===== config.mk =====
export PLATFORM = asap7
export DESIGN_NAME = elementwise_div_flat
export DESIGN_NICKNAME = d
export VERILOG_FILES = /design/src/rtl/elementwise_div_if.sv /design/src/rtl/elementwise_div.sv /design/src/flat_wrapper.sv
export SDC_FILE = /design/constraint.sdc
export NUM_CORES = 2
export LEC_CHECK = 0
export BUFFER_PORTS_ARGS = -buffer_cell BUFx2_ASAP7_75t_R
export CORE_ASPECT_RATIO = 2
export CORE_MARGIN = 1
export CORE_UTILIZATION = 54
export CORNER = TC
export CTS_CLUSTER_DIAMETER = 5
export DETAILED_ROUTE_END_ITERATION = 10
export PLACE_DENSITY_LB_ADDON = 0.08
export REMOVE_ABC_BUFFERS = 1
export SYNTH_ARGS = -nofsm -noshare
export SYNTH_HDL_FRONTEND = slang
export SYNTH_SLANG_ARGS = --single-unit

===== constraint.sdc =====
# times in ps, capacitances in fF
create_clock -name clk -period 490 [get_ports clk]
set_clock_uncertainty 5 [all_clocks]
set_input_delay 49 -clock clk [delete_from_list [all_inputs] [get_ports clk]]
set_output_delay 49 -clock clk [all_outputs]
set_load 3 [all_outputs]

===== src/rtl/elementwise_div_if.sv =====
// Operand/result bundle for elementwise_div: operand handshake in, result handshake out.
// The divider sits on the slave modport; the producer/consumer side uses master.
interface elementwise_div_if #(
  parameter int W = 8
);
  logic              i_valid;
  logic              o_ready;
  logic [16*2*W-1:0] i_mtx_m;
  logic [16*W-1:0]   i_mtx_v;
  logic              o_valid;
  logic              i_ready;
  logic [16*W-1:0]   o_mtx_q;
  logic [16*W-1:0]   o_mtx_r;
  logic [15:0]       o_div0;
  logic [15:0]       o_ovf;

  modport slave (
    input  i_valid, i_mtx_m, i_mtx_v, i_ready,
    output o_ready, o_valid, o_mtx_q, o_mtx_r, o_div0, o_ovf
  );

  modport master (
    output i_valid, i_mtx_m, i_mtx_v, i_ready,
    input  o_ready, o_valid, o_mtx_q, o_mtx_r, o_div0, o_ovf
  );
endinterface


===== src/rtl/elementwise_div.sv =====
// 16-lane unsigned restoring divider (2W/W -> W quotient, W remainder), one shared FSM.
// Optional ELEMDIV_SAT_EN: saturate oversized quotients and flag them on o_ovf.
module elementwise_div #(
  parameter int W = 8
) (
  input  logic                clk,
  input  logic                rstn,
  elementwise_div_if.slave    bus,
  output logic [1:0]          state_dbg
);
  // Handshakes: a transfer happens on a rising edge where valid && ready are both high.
  // o_ready and o_valid are decoded from the state register only.
  localparam int N  = 16;
  localparam int DW = 2 * W;
  localparam int CW = $clog2(DW);

  typedef enum logic [1:0] {
    IDLE = 2'd0,
    RUN  = 2'd1,
    DONE = 2'd2
  } state_t;

  state_t         state, state_nxt;
  logic [CW-1:0]  cnt;
  logic [CW-1:0]  bit_idx;
  logic           accept;
  logic           last;

  logic [DW-1:0]  m_q     [N];
  logic [W-1:0]   v_q     [N];
  logic [W-1:0]   rem     [N];
  logic [DW-1:0]  quo     [N];
  logic [W:0]     shifted [N];
  logic [W:0]     sub     [N];
  logic           ge      [N];
  logic [W-1:0]   rem_nxt [N];
  logic [DW-1:0]  quo_nxt [N];

  logic [N*W-1:0] q_reg;
  logic [N*W-1:0] r_reg;
  logic [N-1:0]   div0_reg;
  logic [N-1:0]   ovf_reg;

  assign accept    = bus.i_valid && (state == IDLE);
  assign last      = (state == RUN) && (cnt == CW'(DW - 1));
  assign bit_idx   = CW'(DW - 1) - cnt;
  assign state_dbg = state;

  assign bus.o_ready = (state == IDLE);
  assign bus.o_valid = (state == DONE);
  assign bus.o_mtx_q = q_reg;
  assign bus.o_mtx_r = r_reg;
  assign bus.o_div0  = div0_reg;
  assign bus.o_ovf   = ovf_reg;

  always_ff @(posedge clk or negedge rstn) begin
    if (!rstn) state <= IDLE;
    else       state <= state_nxt;
  end

  always_comb begin
    state_nxt = state;
    case (state)
      IDLE:    if (accept) state_nxt = RUN;
      RUN:     if (last) state_nxt = DONE;
      DONE:    if (bus.i_ready) state_nxt = IDLE;
      default: state_nxt = IDLE;
    endcase
  end

  // One restoring step per lane: bring in the next dividend bit MSB-first, keep the
  // difference only when the trial subtraction does not go negative.
  always_comb begin
    for (int k = 0; k < N; k++) begin
      shifted[k] = {rem[k], m_q[k][bit_idx]};
      ge[k]      = (shifted[k] >= {1'b0, v_q[k]});
      sub[k]     = shifted[k] - {1'b0, v_q[k]};
      rem_nxt[k] = W'(ge[k] ? sub[k] : shifted[k]);
      quo_nxt[k] = DW'({quo[k], ge[k]});
    end
  end

  always_ff @(posedge clk or negedge rstn) begin
    if (!rstn) begin
      cnt      <= '0;
      q_reg    <= '0;
      r_reg    <= '0;
      div0_reg <= '0;
      ovf_reg  <= '0;
      for (int k = 0; k < N; k++) begin
        m_q[k] <= '0;
        v_q[k] <= '0;
        rem[k] <= '0;
        quo[k] <= '0;
      end
    end else begin
      if (accept) begin
        cnt <= '0;
        for (int k = 0; k < N; k++) begin
          m_q[k] <= bus.i_mtx_m[k*DW +: DW];
          v_q[k] <= bus.i_mtx_v[k*W +: W];
          rem[k] <= '0;
          quo[k] <= '0;
        end
      end else if (state == RUN) begin
        cnt <= cnt + 1'b1;
        for (int k = 0; k < N; k++) begin
          rem[k] <= rem_nxt[k];
          quo[k] <= quo_nxt[k];
        end
      end

      // Results are captured from the final step's combinational values on DONE entry.
      if (last) begin
        for (int k = 0; k < N; k++) begin
          if (v_q[k] == '0) begin
            q_reg[k*W +: W] <= '1;
            r_reg[k*W +: W] <= m_q[k][W-1:0];
            div0_reg[k]     <= 1'b1;
            ovf_reg[k]      <= 1'b0;
          end else begin
            r_reg[k*W +: W] <= rem_nxt[k];
            div0_reg[k]     <= 1'b0;
`ifdef ELEMDIV_SAT_EN
            if (|quo_nxt[k][DW-1:W]) begin
              q_reg[k*W +: W] <= '1;
              ovf_reg[k]      <= 1'b1;
            end else begin
              q_reg[k*W +: W] <= quo_nxt[k][W-1:0];
              ovf_reg[k]      <= 1'b0;
            end
`else
            q_reg[k*W +: W] <= quo_nxt[k][W-1:0];
            ovf_reg[k]      <= 1'b0;
`endif
          end
        end
      end
    end
  end
endmodule


===== src/flat_wrapper.sv =====
// flat-port wrapper written by rule: the top's interface ports become plain ports
module elementwise_div_flat 
#(
  parameter int W = 8
)
  (clk, rstn, state_dbg, bus_i_valid, bus_i_mtx_m, bus_i_mtx_v, bus_i_ready, bus_o_ready, bus_o_valid, bus_o_mtx_q, bus_o_mtx_r, bus_o_div0, bus_o_ovf);
  elementwise_div_if #(.W(W)) bus_i ();
  input  logic clk;
  input  logic rstn;
  output logic [1:0] state_dbg;
  input wire logic [$bits(bus_i.i_valid)-1:0] bus_i_valid;
  input wire logic [$bits(bus_i.i_mtx_m)-1:0] bus_i_mtx_m;
  input wire logic [$bits(bus_i.i_mtx_v)-1:0] bus_i_mtx_v;
  input wire logic [$bits(bus_i.i_ready)-1:0] bus_i_ready;
  output wire logic [$bits(bus_i.o_ready)-1:0] bus_o_ready;
  output wire logic [$bits(bus_i.o_valid)-1:0] bus_o_valid;
  output wire logic [$bits(bus_i.o_mtx_q)-1:0] bus_o_mtx_q;
  output wire logic [$bits(bus_i.o_mtx_r)-1:0] bus_o_mtx_r;
  output wire logic [$bits(bus_i.o_div0)-1:0] bus_o_div0;
  output wire logic [$bits(bus_i.o_ovf)-1:0] bus_o_ovf;
  assign bus_i.i_valid = bus_i_valid;
  assign bus_i.i_mtx_m = bus_i_mtx_m;
  assign bus_i.i_mtx_v = bus_i_mtx_v;
  assign bus_i.i_ready = bus_i_ready;
  assign bus_o_ready = bus_i.o_ready;
  assign bus_o_valid = bus_i.o_valid;
  assign bus_o_mtx_q = bus_i.o_mtx_q;
  assign bus_o_mtx_r = bus_i.o_mtx_r;
  assign bus_o_div0 = bus_i.o_div0;
  assign bus_o_ovf = bus_i.o_ovf;
  elementwise_div #(.W(W)) u_core (.clk(clk), .rstn(rstn), .bus(bus_i), .state_dbg(state_dbg));
endmodule

Word level (Yosys, flattened, before mapping). Index checks and enable logic that the tools add are counted.

Add/sub/neg operators: 18. Equality and inequality tests: 6. $lt $le $gt $ge: 17. Muxes and demuxes: 106. Reductions and logical operators: 21.

Operator list (number): 2-to-1 mux 247 bit (2); 2-to-1 mux 8 bit (48); 2-to-1 mux 128 bit (2); greater-or-equal comparator 9 x 8 -> 1 bit (16); logical NOT 8 bit (16); subtractor 8 bit (16); binary-select mux 1 bit (select 4 bit) (16); 2-to-1 mux 1 bit (32); 2-to-1 mux 4 bit (2); 2-to-1 mux 2 bit (3); case mux 2 bit (3 select lines) (1); < comparator 4 x 5 -> 1 bit, second input constant (1); adder 4 x 1 -> 4 bit, second input constant (1); equality test 4 bit, second input constant (1); != test 2 x 1 -> 1 bit, second input constant (2); subtractor 4 bit, first input constant (1); AND reduction 3 bit (1); equality test 2 x 1 -> 1 bit, second input constant (1); equality test 2 bit, second input constant (1); logical AND 1 bit (2); logical NOT 2 bit (1); != test 2 bit, second input constant (1); nonzero test 2 bit (1).

Output and inout bits: 292. Word-level logic and storage cells: 237. Input port bits: 388. Flip-flop bits (word level): 1022.

Longest topological paths before layout.
Word-level depth: 7. Mapped depth: 19. Gate-level depth less buffers: 15.

Least setup slack after synthesis. OpenSTA, ideal clock, no wires.

Path kind: flip-flop to flip-flop. Start: register u_core.cnt[0]. End: register u_core.rem[14] (netlist bit). Path buffers: 4. Clock period less this slack: 557.3 ps. Stages on the path, launching flop included: 20. Setup time: 26.8 ps. Setup slack: -67.3 ps. Data required time: 458.2 ps. Arrival time: 525.5 ps. Path through: DFFASRHQNx1 BUFx6f BUFx3 BUFx3 BUFx3 NAND2x1 OA211x2 OR3x1 AND3x1 OR3x1 FAx1 INVx1 MAJx2 AOI21x1 MAJx2 MAJx2 XNOR2x2 AND2x2 XNOR2x1 OAI22x1.

Word-level cells in the longest chain between the ends: 7. Elaborated cells between the ends (all ways): 8. Classes of those cells: add/sub (2); order compare (1); mux (5).

Ends and longest elaborated chain: start: declaration (line elementwise_div.sv:24) `logic [CW-1:0] cnt;`; start signal: assignment (line elementwise_div.sv:106) `cnt <= cnt + 1'b1;`; subtractor 4 bit (*) (line elementwise_div.sv:46) `assign bit_idx = CW'(DW - 1) - cnt;`; binary-select mux 1 bit (select 4 bit) (*) (line elementwise_div.sv:75) `shifted[k] = {rem[k], m_q[k][bit_idx]};`; 2-to-1 mux 1 bit (not written as such) (*) (line elementwise_div.sv:75); subtractor 8 bit or greater-or-equal comparator 9 x 8 -> 1 bit (tied branches) (line elementwise_div.sv:77, elementwise_div.sv:76); 2-to-1 mux 8 bit (*) (line elementwise_div.sv:78) `rem_nxt[k] = W'(ge[k] ? sub[k] : shifted[k]);`; 2-to-1 mux 128 bit (*) (line elementwise_div.sv:105) `end else if (state == RUN) begin`; 2-to-1 mux 128 bit (*) (line elementwise_div.sv:97) `if (accept) begin`; end signal: indexed assignment (line elementwise_div.sv:108) `rem[k] <= rem_nxt[k];`; end: declaration (line elementwise_div.sv:31) `logic [W-1:0] rem [N];`.

Every way passes the cells marked *; elsewhere a longest branch is shown, timed or not. The select of a mux whose other input is x is not followed. A chain may end at the register's enable or synchronous reset.

Worst setup path in the final report.
Start: register u_core.cnt[0]. End: register u_core.r_reg[102] (netlist: u_core.bus.o_mtx_r[102]).

Word-level cells in the longest chain between the ends: 6. Elaborated cells between the ends (all ways): 9. Classes of those cells: add/sub (2); order compare (1); eq/ne (1); mux (4); reduce/logical (1).

Ends and longest elaborated chain: subtractor 4 bit (line elementwise_div.sv:46); binary-select mux 1 bit (select 4 bit) (line elementwise_div.sv:75); 2-to-1 mux 1 bit (not written as such) (line elementwise_div.sv:75); subtractor 8 bit or greater-or-equal comparator 9 x 8 -> 1 bit (tied branches) (line elementwise_div.sv:77, elementwise_div.sv:76); 2-to-1 mux 8 bit (line elementwise_div.sv:78); 2-to-1 mux 8 bit (line elementwise_div.sv:116) `if (v_q[k] == '0) begin`; end signal: indexed assignment (line elementwise_div.sv:118) `r_reg[k*W +: W] <= m_q[k][W-1:0];`; end signal: indexed assignment (line elementwise_div.sv:122) `r_reg[k*W +: W] <= rem_nxt[k];`; end: declaration (line elementwise_div.sv:40) `logic [N*W-1:0] r_reg;`.

Parallel ways exist; a longest one is shown, timed or not. The select of a mux whose other input is x is not followed.

==> impl_metrics.csv <==
group,metric,value,unit
sta,setup_viol,111,
clocking,htree_levels,3,
clocking,cts_tree,"built",
power_and_ir_drop,pwr-share-seq,0.271,
sta,rsz0062_at_grt,"true",
synthesis,synth-adder-area-share,0.02022,
critical_path,cp.arrival,625,ps
floorplanning,dieArea,1529,um2
placement,post-dp-hpwl,15260,um
critical_path,cp.required,559,ps
sta,fin_crit,556.2,ps
floorplanning,die_h,54.31,um
min_path,hp-class,"input port to flip-flop",
floorplanning,placementRows,193,
synthesis,yosysUniqueCellTypes,48,
global_route,grt_pass1_wl,32800,um
power_and_ir_drop,ir_worst_vdd,0.008498,V
status,violations,"max-slew violations, negative setup slack",
power_and_ir_drop,clock_power_share,0.175,
layout,diodes,0,
clocking,clock_sinks,902,
global_route,grt_use_total,0.1687,
global_route,overflow,0,
layout,drive_gt1_frac,0.4118,
sta,timing.fmax,1.798,GHz
power_and_ir_drop,switching_power,7.255,mW
sta,finalHoldViolations,0,
drt,route.antenna.remaining_nets,0,
synthesis,synth_seq_area_share,0.4627,
floorplanning,io_pins,680,
synthesis,synthArstFlopShare,1.000,
synthesis,synth_comb_area_leader,"compound AO/OA/AOI/OAI gates",
floorplanning,fp.dieW,28.16,um
synthesis,synthCells,5051,
critical_path,crit_path_end_kind,"flip-flop",
drt,wl,22010,um
layout,layout_common_cells,"BUFx2, DFFASRHQNx1, TIEHIx1",
global_route,grt_pass1_vias,56940,
drt,drc,0,
clocking,cts_root_buf,"BUFx16f",
sta,fin_crit_sh,1.135,
global_route,grt_max_degree,127,
drt,vias_per_cell,7.437,
power_and_ir_drop,swShare,0.3973,
clocking,clock_latency,104,ps
synthesis,yosys.area_share.simple,0.1706,
layout,nets,8209,
critical_path,rrSetupSlack,-66,ps
sta,worstMarginPinSlew,347.4,ps
synthesis,synth_flop_cell,"DFFASRHQNx1",
critical_path,reg2reg_depth,16,
synthesis,synthXorXnorAreaFrac,0.04609,
power_and_ir_drop,power_frac_comb,0.554,
sta,slew_headroom,-0.08548,
power_and_ir_drop,power_density,18530,nW/um2
drt,drtPass1Iterations,4,
sta,setup_ws,-66.20,ps
drt,wl_per_cell,2.632,um
placement,globalplace.congestion,0.6133,
synthesis,synth.avg_cell_area,0.1463,um2
critical_path,worst_setup_path_start_kind,"flip-flop",
critical_path,cp_max_fo,8,
layout,final_common_cell,"BUFx2",
sta,setup_tns,-3538,ps
clocking,numCtsBuffers,89,
status,status,"finished with violations",
critical_path,criticalPathCategory,"flip-flop to flip-flop",
min_path,holdPathStages,5,
sta,drv_slew,53,
layout,areaGrowthSynthToFinish,33.38,%
run,cap_violations,0,
drt,drt_iter0_drc,1651,
floorplanning,coreArea,1359,um2
drt,vias,62200,
clocking,clk_pin_slew,14,ps
synthesis,ys_seq_elements,902,
synthesis,syn_area,738.9,um2
placement,io_buffer_count,663,
floorplanning,floorplan.initialDensity,0.5437,
power_and_ir_drop,p_int,11.01,mW
synthesis,yosysWarnings,1,
clocking,cts_buffer_depth,3,
power_and_ir_drop,power_leakage,707.5,nW
synthesis,synth_compound_area_frac,0.2270,
sta,fin_hold_ws,12.47,ps
power_and_ir_drop,power,18.26,mW
placement,dp_slack,-57.32,ps
[routing by layer]
| layer | GRT usage | vias to the layer above | wire length, um |
|---|---|---|---|
| M3 | 0.3809 | 5141 | 11870 |
| M1 | - | 21750 | - |
| M6 | 0 | 2 | 6 |
| M5 | 0.04466 | 6 | 882 |
| M7 | 0 | - | 3 |
| M2 | 0.3536 | 34680 | 6379 |
| M4 | 0.04173 | 618 | 2872 |
[final timing paths]
check                                             from                             endpoint
setup / recovery             u_core.cnt[0]$_DFFE_PN0P_  u_core.bus.o_mtx_r[102]$_DFFE_PN0P_
hold / removal                        bus_i_mtx_m[160]           u_core.m_q[80]$_DFFE_PN0P_
setup reg to reg             u_core.cnt[0]$_DFFE_PN0P_  u_core.bus.o_mtx_r[102]$_DFFE_PN0P_
hold reg to reg            u_core.quo[166]$_DFFE_PN0P_   u_core.bus.o_mtx_q[47]$_DFFE_PN0P_
max in group asynchronous                         rstn           u_core.v_q[91]$_DFFE_PN0P_
min in group asynchronous                         rstn          u_core.rem[125]$_DFFE_PN0P_
[repair_timing]
action,4_1_cts,5_1_grt
endpoints found under the hold margin,453,0
cloned,6,2
hold buffers,1153,0
setup endpoints to repair,102,136
setup buffers,17,5
gates resized for setup,38,23
pin swaps,22,27
[cell type report]
type	instances	area, um2
tie	918	40.15
sequential	902	341.9
tap	483	14.08
inverter	627	27.54
timing repair buffer	2082	162.5
clock inverter	68	14.67
multi-input combinational	3185	344.0
clock buffer	98	40.82
fill	6455	373.5
[power groups by stage]
stage | Clock (mW) | Combinational, mW | Sequential [mW]
finish | 3.20 | 10.1 | 4.95
global route | 3.29 | 10.5 | 5.00
CTS | 3.21 | 9.93 | 4.92
floorplan | 0 | 7.60 | 4.84
global placement | 0 | 9.29 | 4.96
detailed placement | 0 | 9.37 | 4.96
[synthesized netlist by cell type, types with 50 or more instances]
library cell,instances,share of area
AND2x2,372,0.044
AND3x1,146,0.017
AND4x1,50,0.0069
AO21x1,588,0.070
AO32x1,98,0.015
AOI21x1,57,0.0090
AOI22x1,146,0.029
BUFx2,282,0.028
DFFASRHQNx1,902,0.46
INVx1,627,0.037
MAJx2,89,0.016
NAND2x1,197,0.023
NOR2x1,267,0.032
OA211x2,143,0.023
OA21x2,84,0.012
OAI21x1,136,0.021
OAI22x1,54,0.011
OR3x1,259,0.031
XNOR2x2,168,0.036
[worst max-delay path: stages, from the launching register on]
cell and delay [ps]:
DFFASRHQNx1 68, BUFx6f 30, BUFx12f 25, NAND2x1 10, OA211x2 37, OR3x1 30
AND3x1 23, OR3x1 36, FAx1 31, MAJx2 34, MAJx2 27, MAJx2 25
MAJx2 24, XNOR2x2 34, AND2x2 20, XNOR2x2 29, OA222x2 33
[sequential cells by signal, indices dropped and copies added (netlist names)]
register and flops:
u_core.cnt 4, u_core.bus.o_div0 16, u_core.v_q 128, u_core.state_dbg 2, u_core.m_q 256, u_core.rem 128
u_core.bus.o_mtx_r 128, u_core.quo 112, u_core.bus.o_mtx_q 128
[logic make-up (layout without fill, tap and decap cells)]
logic type / count (synthesis) / in the layout
adder cells (fa/ha/maj): 105 / 105
AO/OA/AOI/OAI: 1470 / 1472
XOR/XNOR: 210 / 210
other: 2 / 918
AND/OR/NAND/NOR: 1398 / 1398
buffers and inverters: 964 / 2875
flip-flops: 902 / 902
[per-stage QoR]
step	std cells	instance area, um2	utilization
2_1_floorplan	5630	752.4	-
3_3_place_gp	7013	840.0	0.6180
3_5_place_dp	7013	840.0	0.6180
4_1_cts	8355	983.6	0.7237
5_1_grt	8363	985.6	0.7252
6_report	8363	985.6	0.7252
No activity file was read; power rests on OpenSTA's default activity.
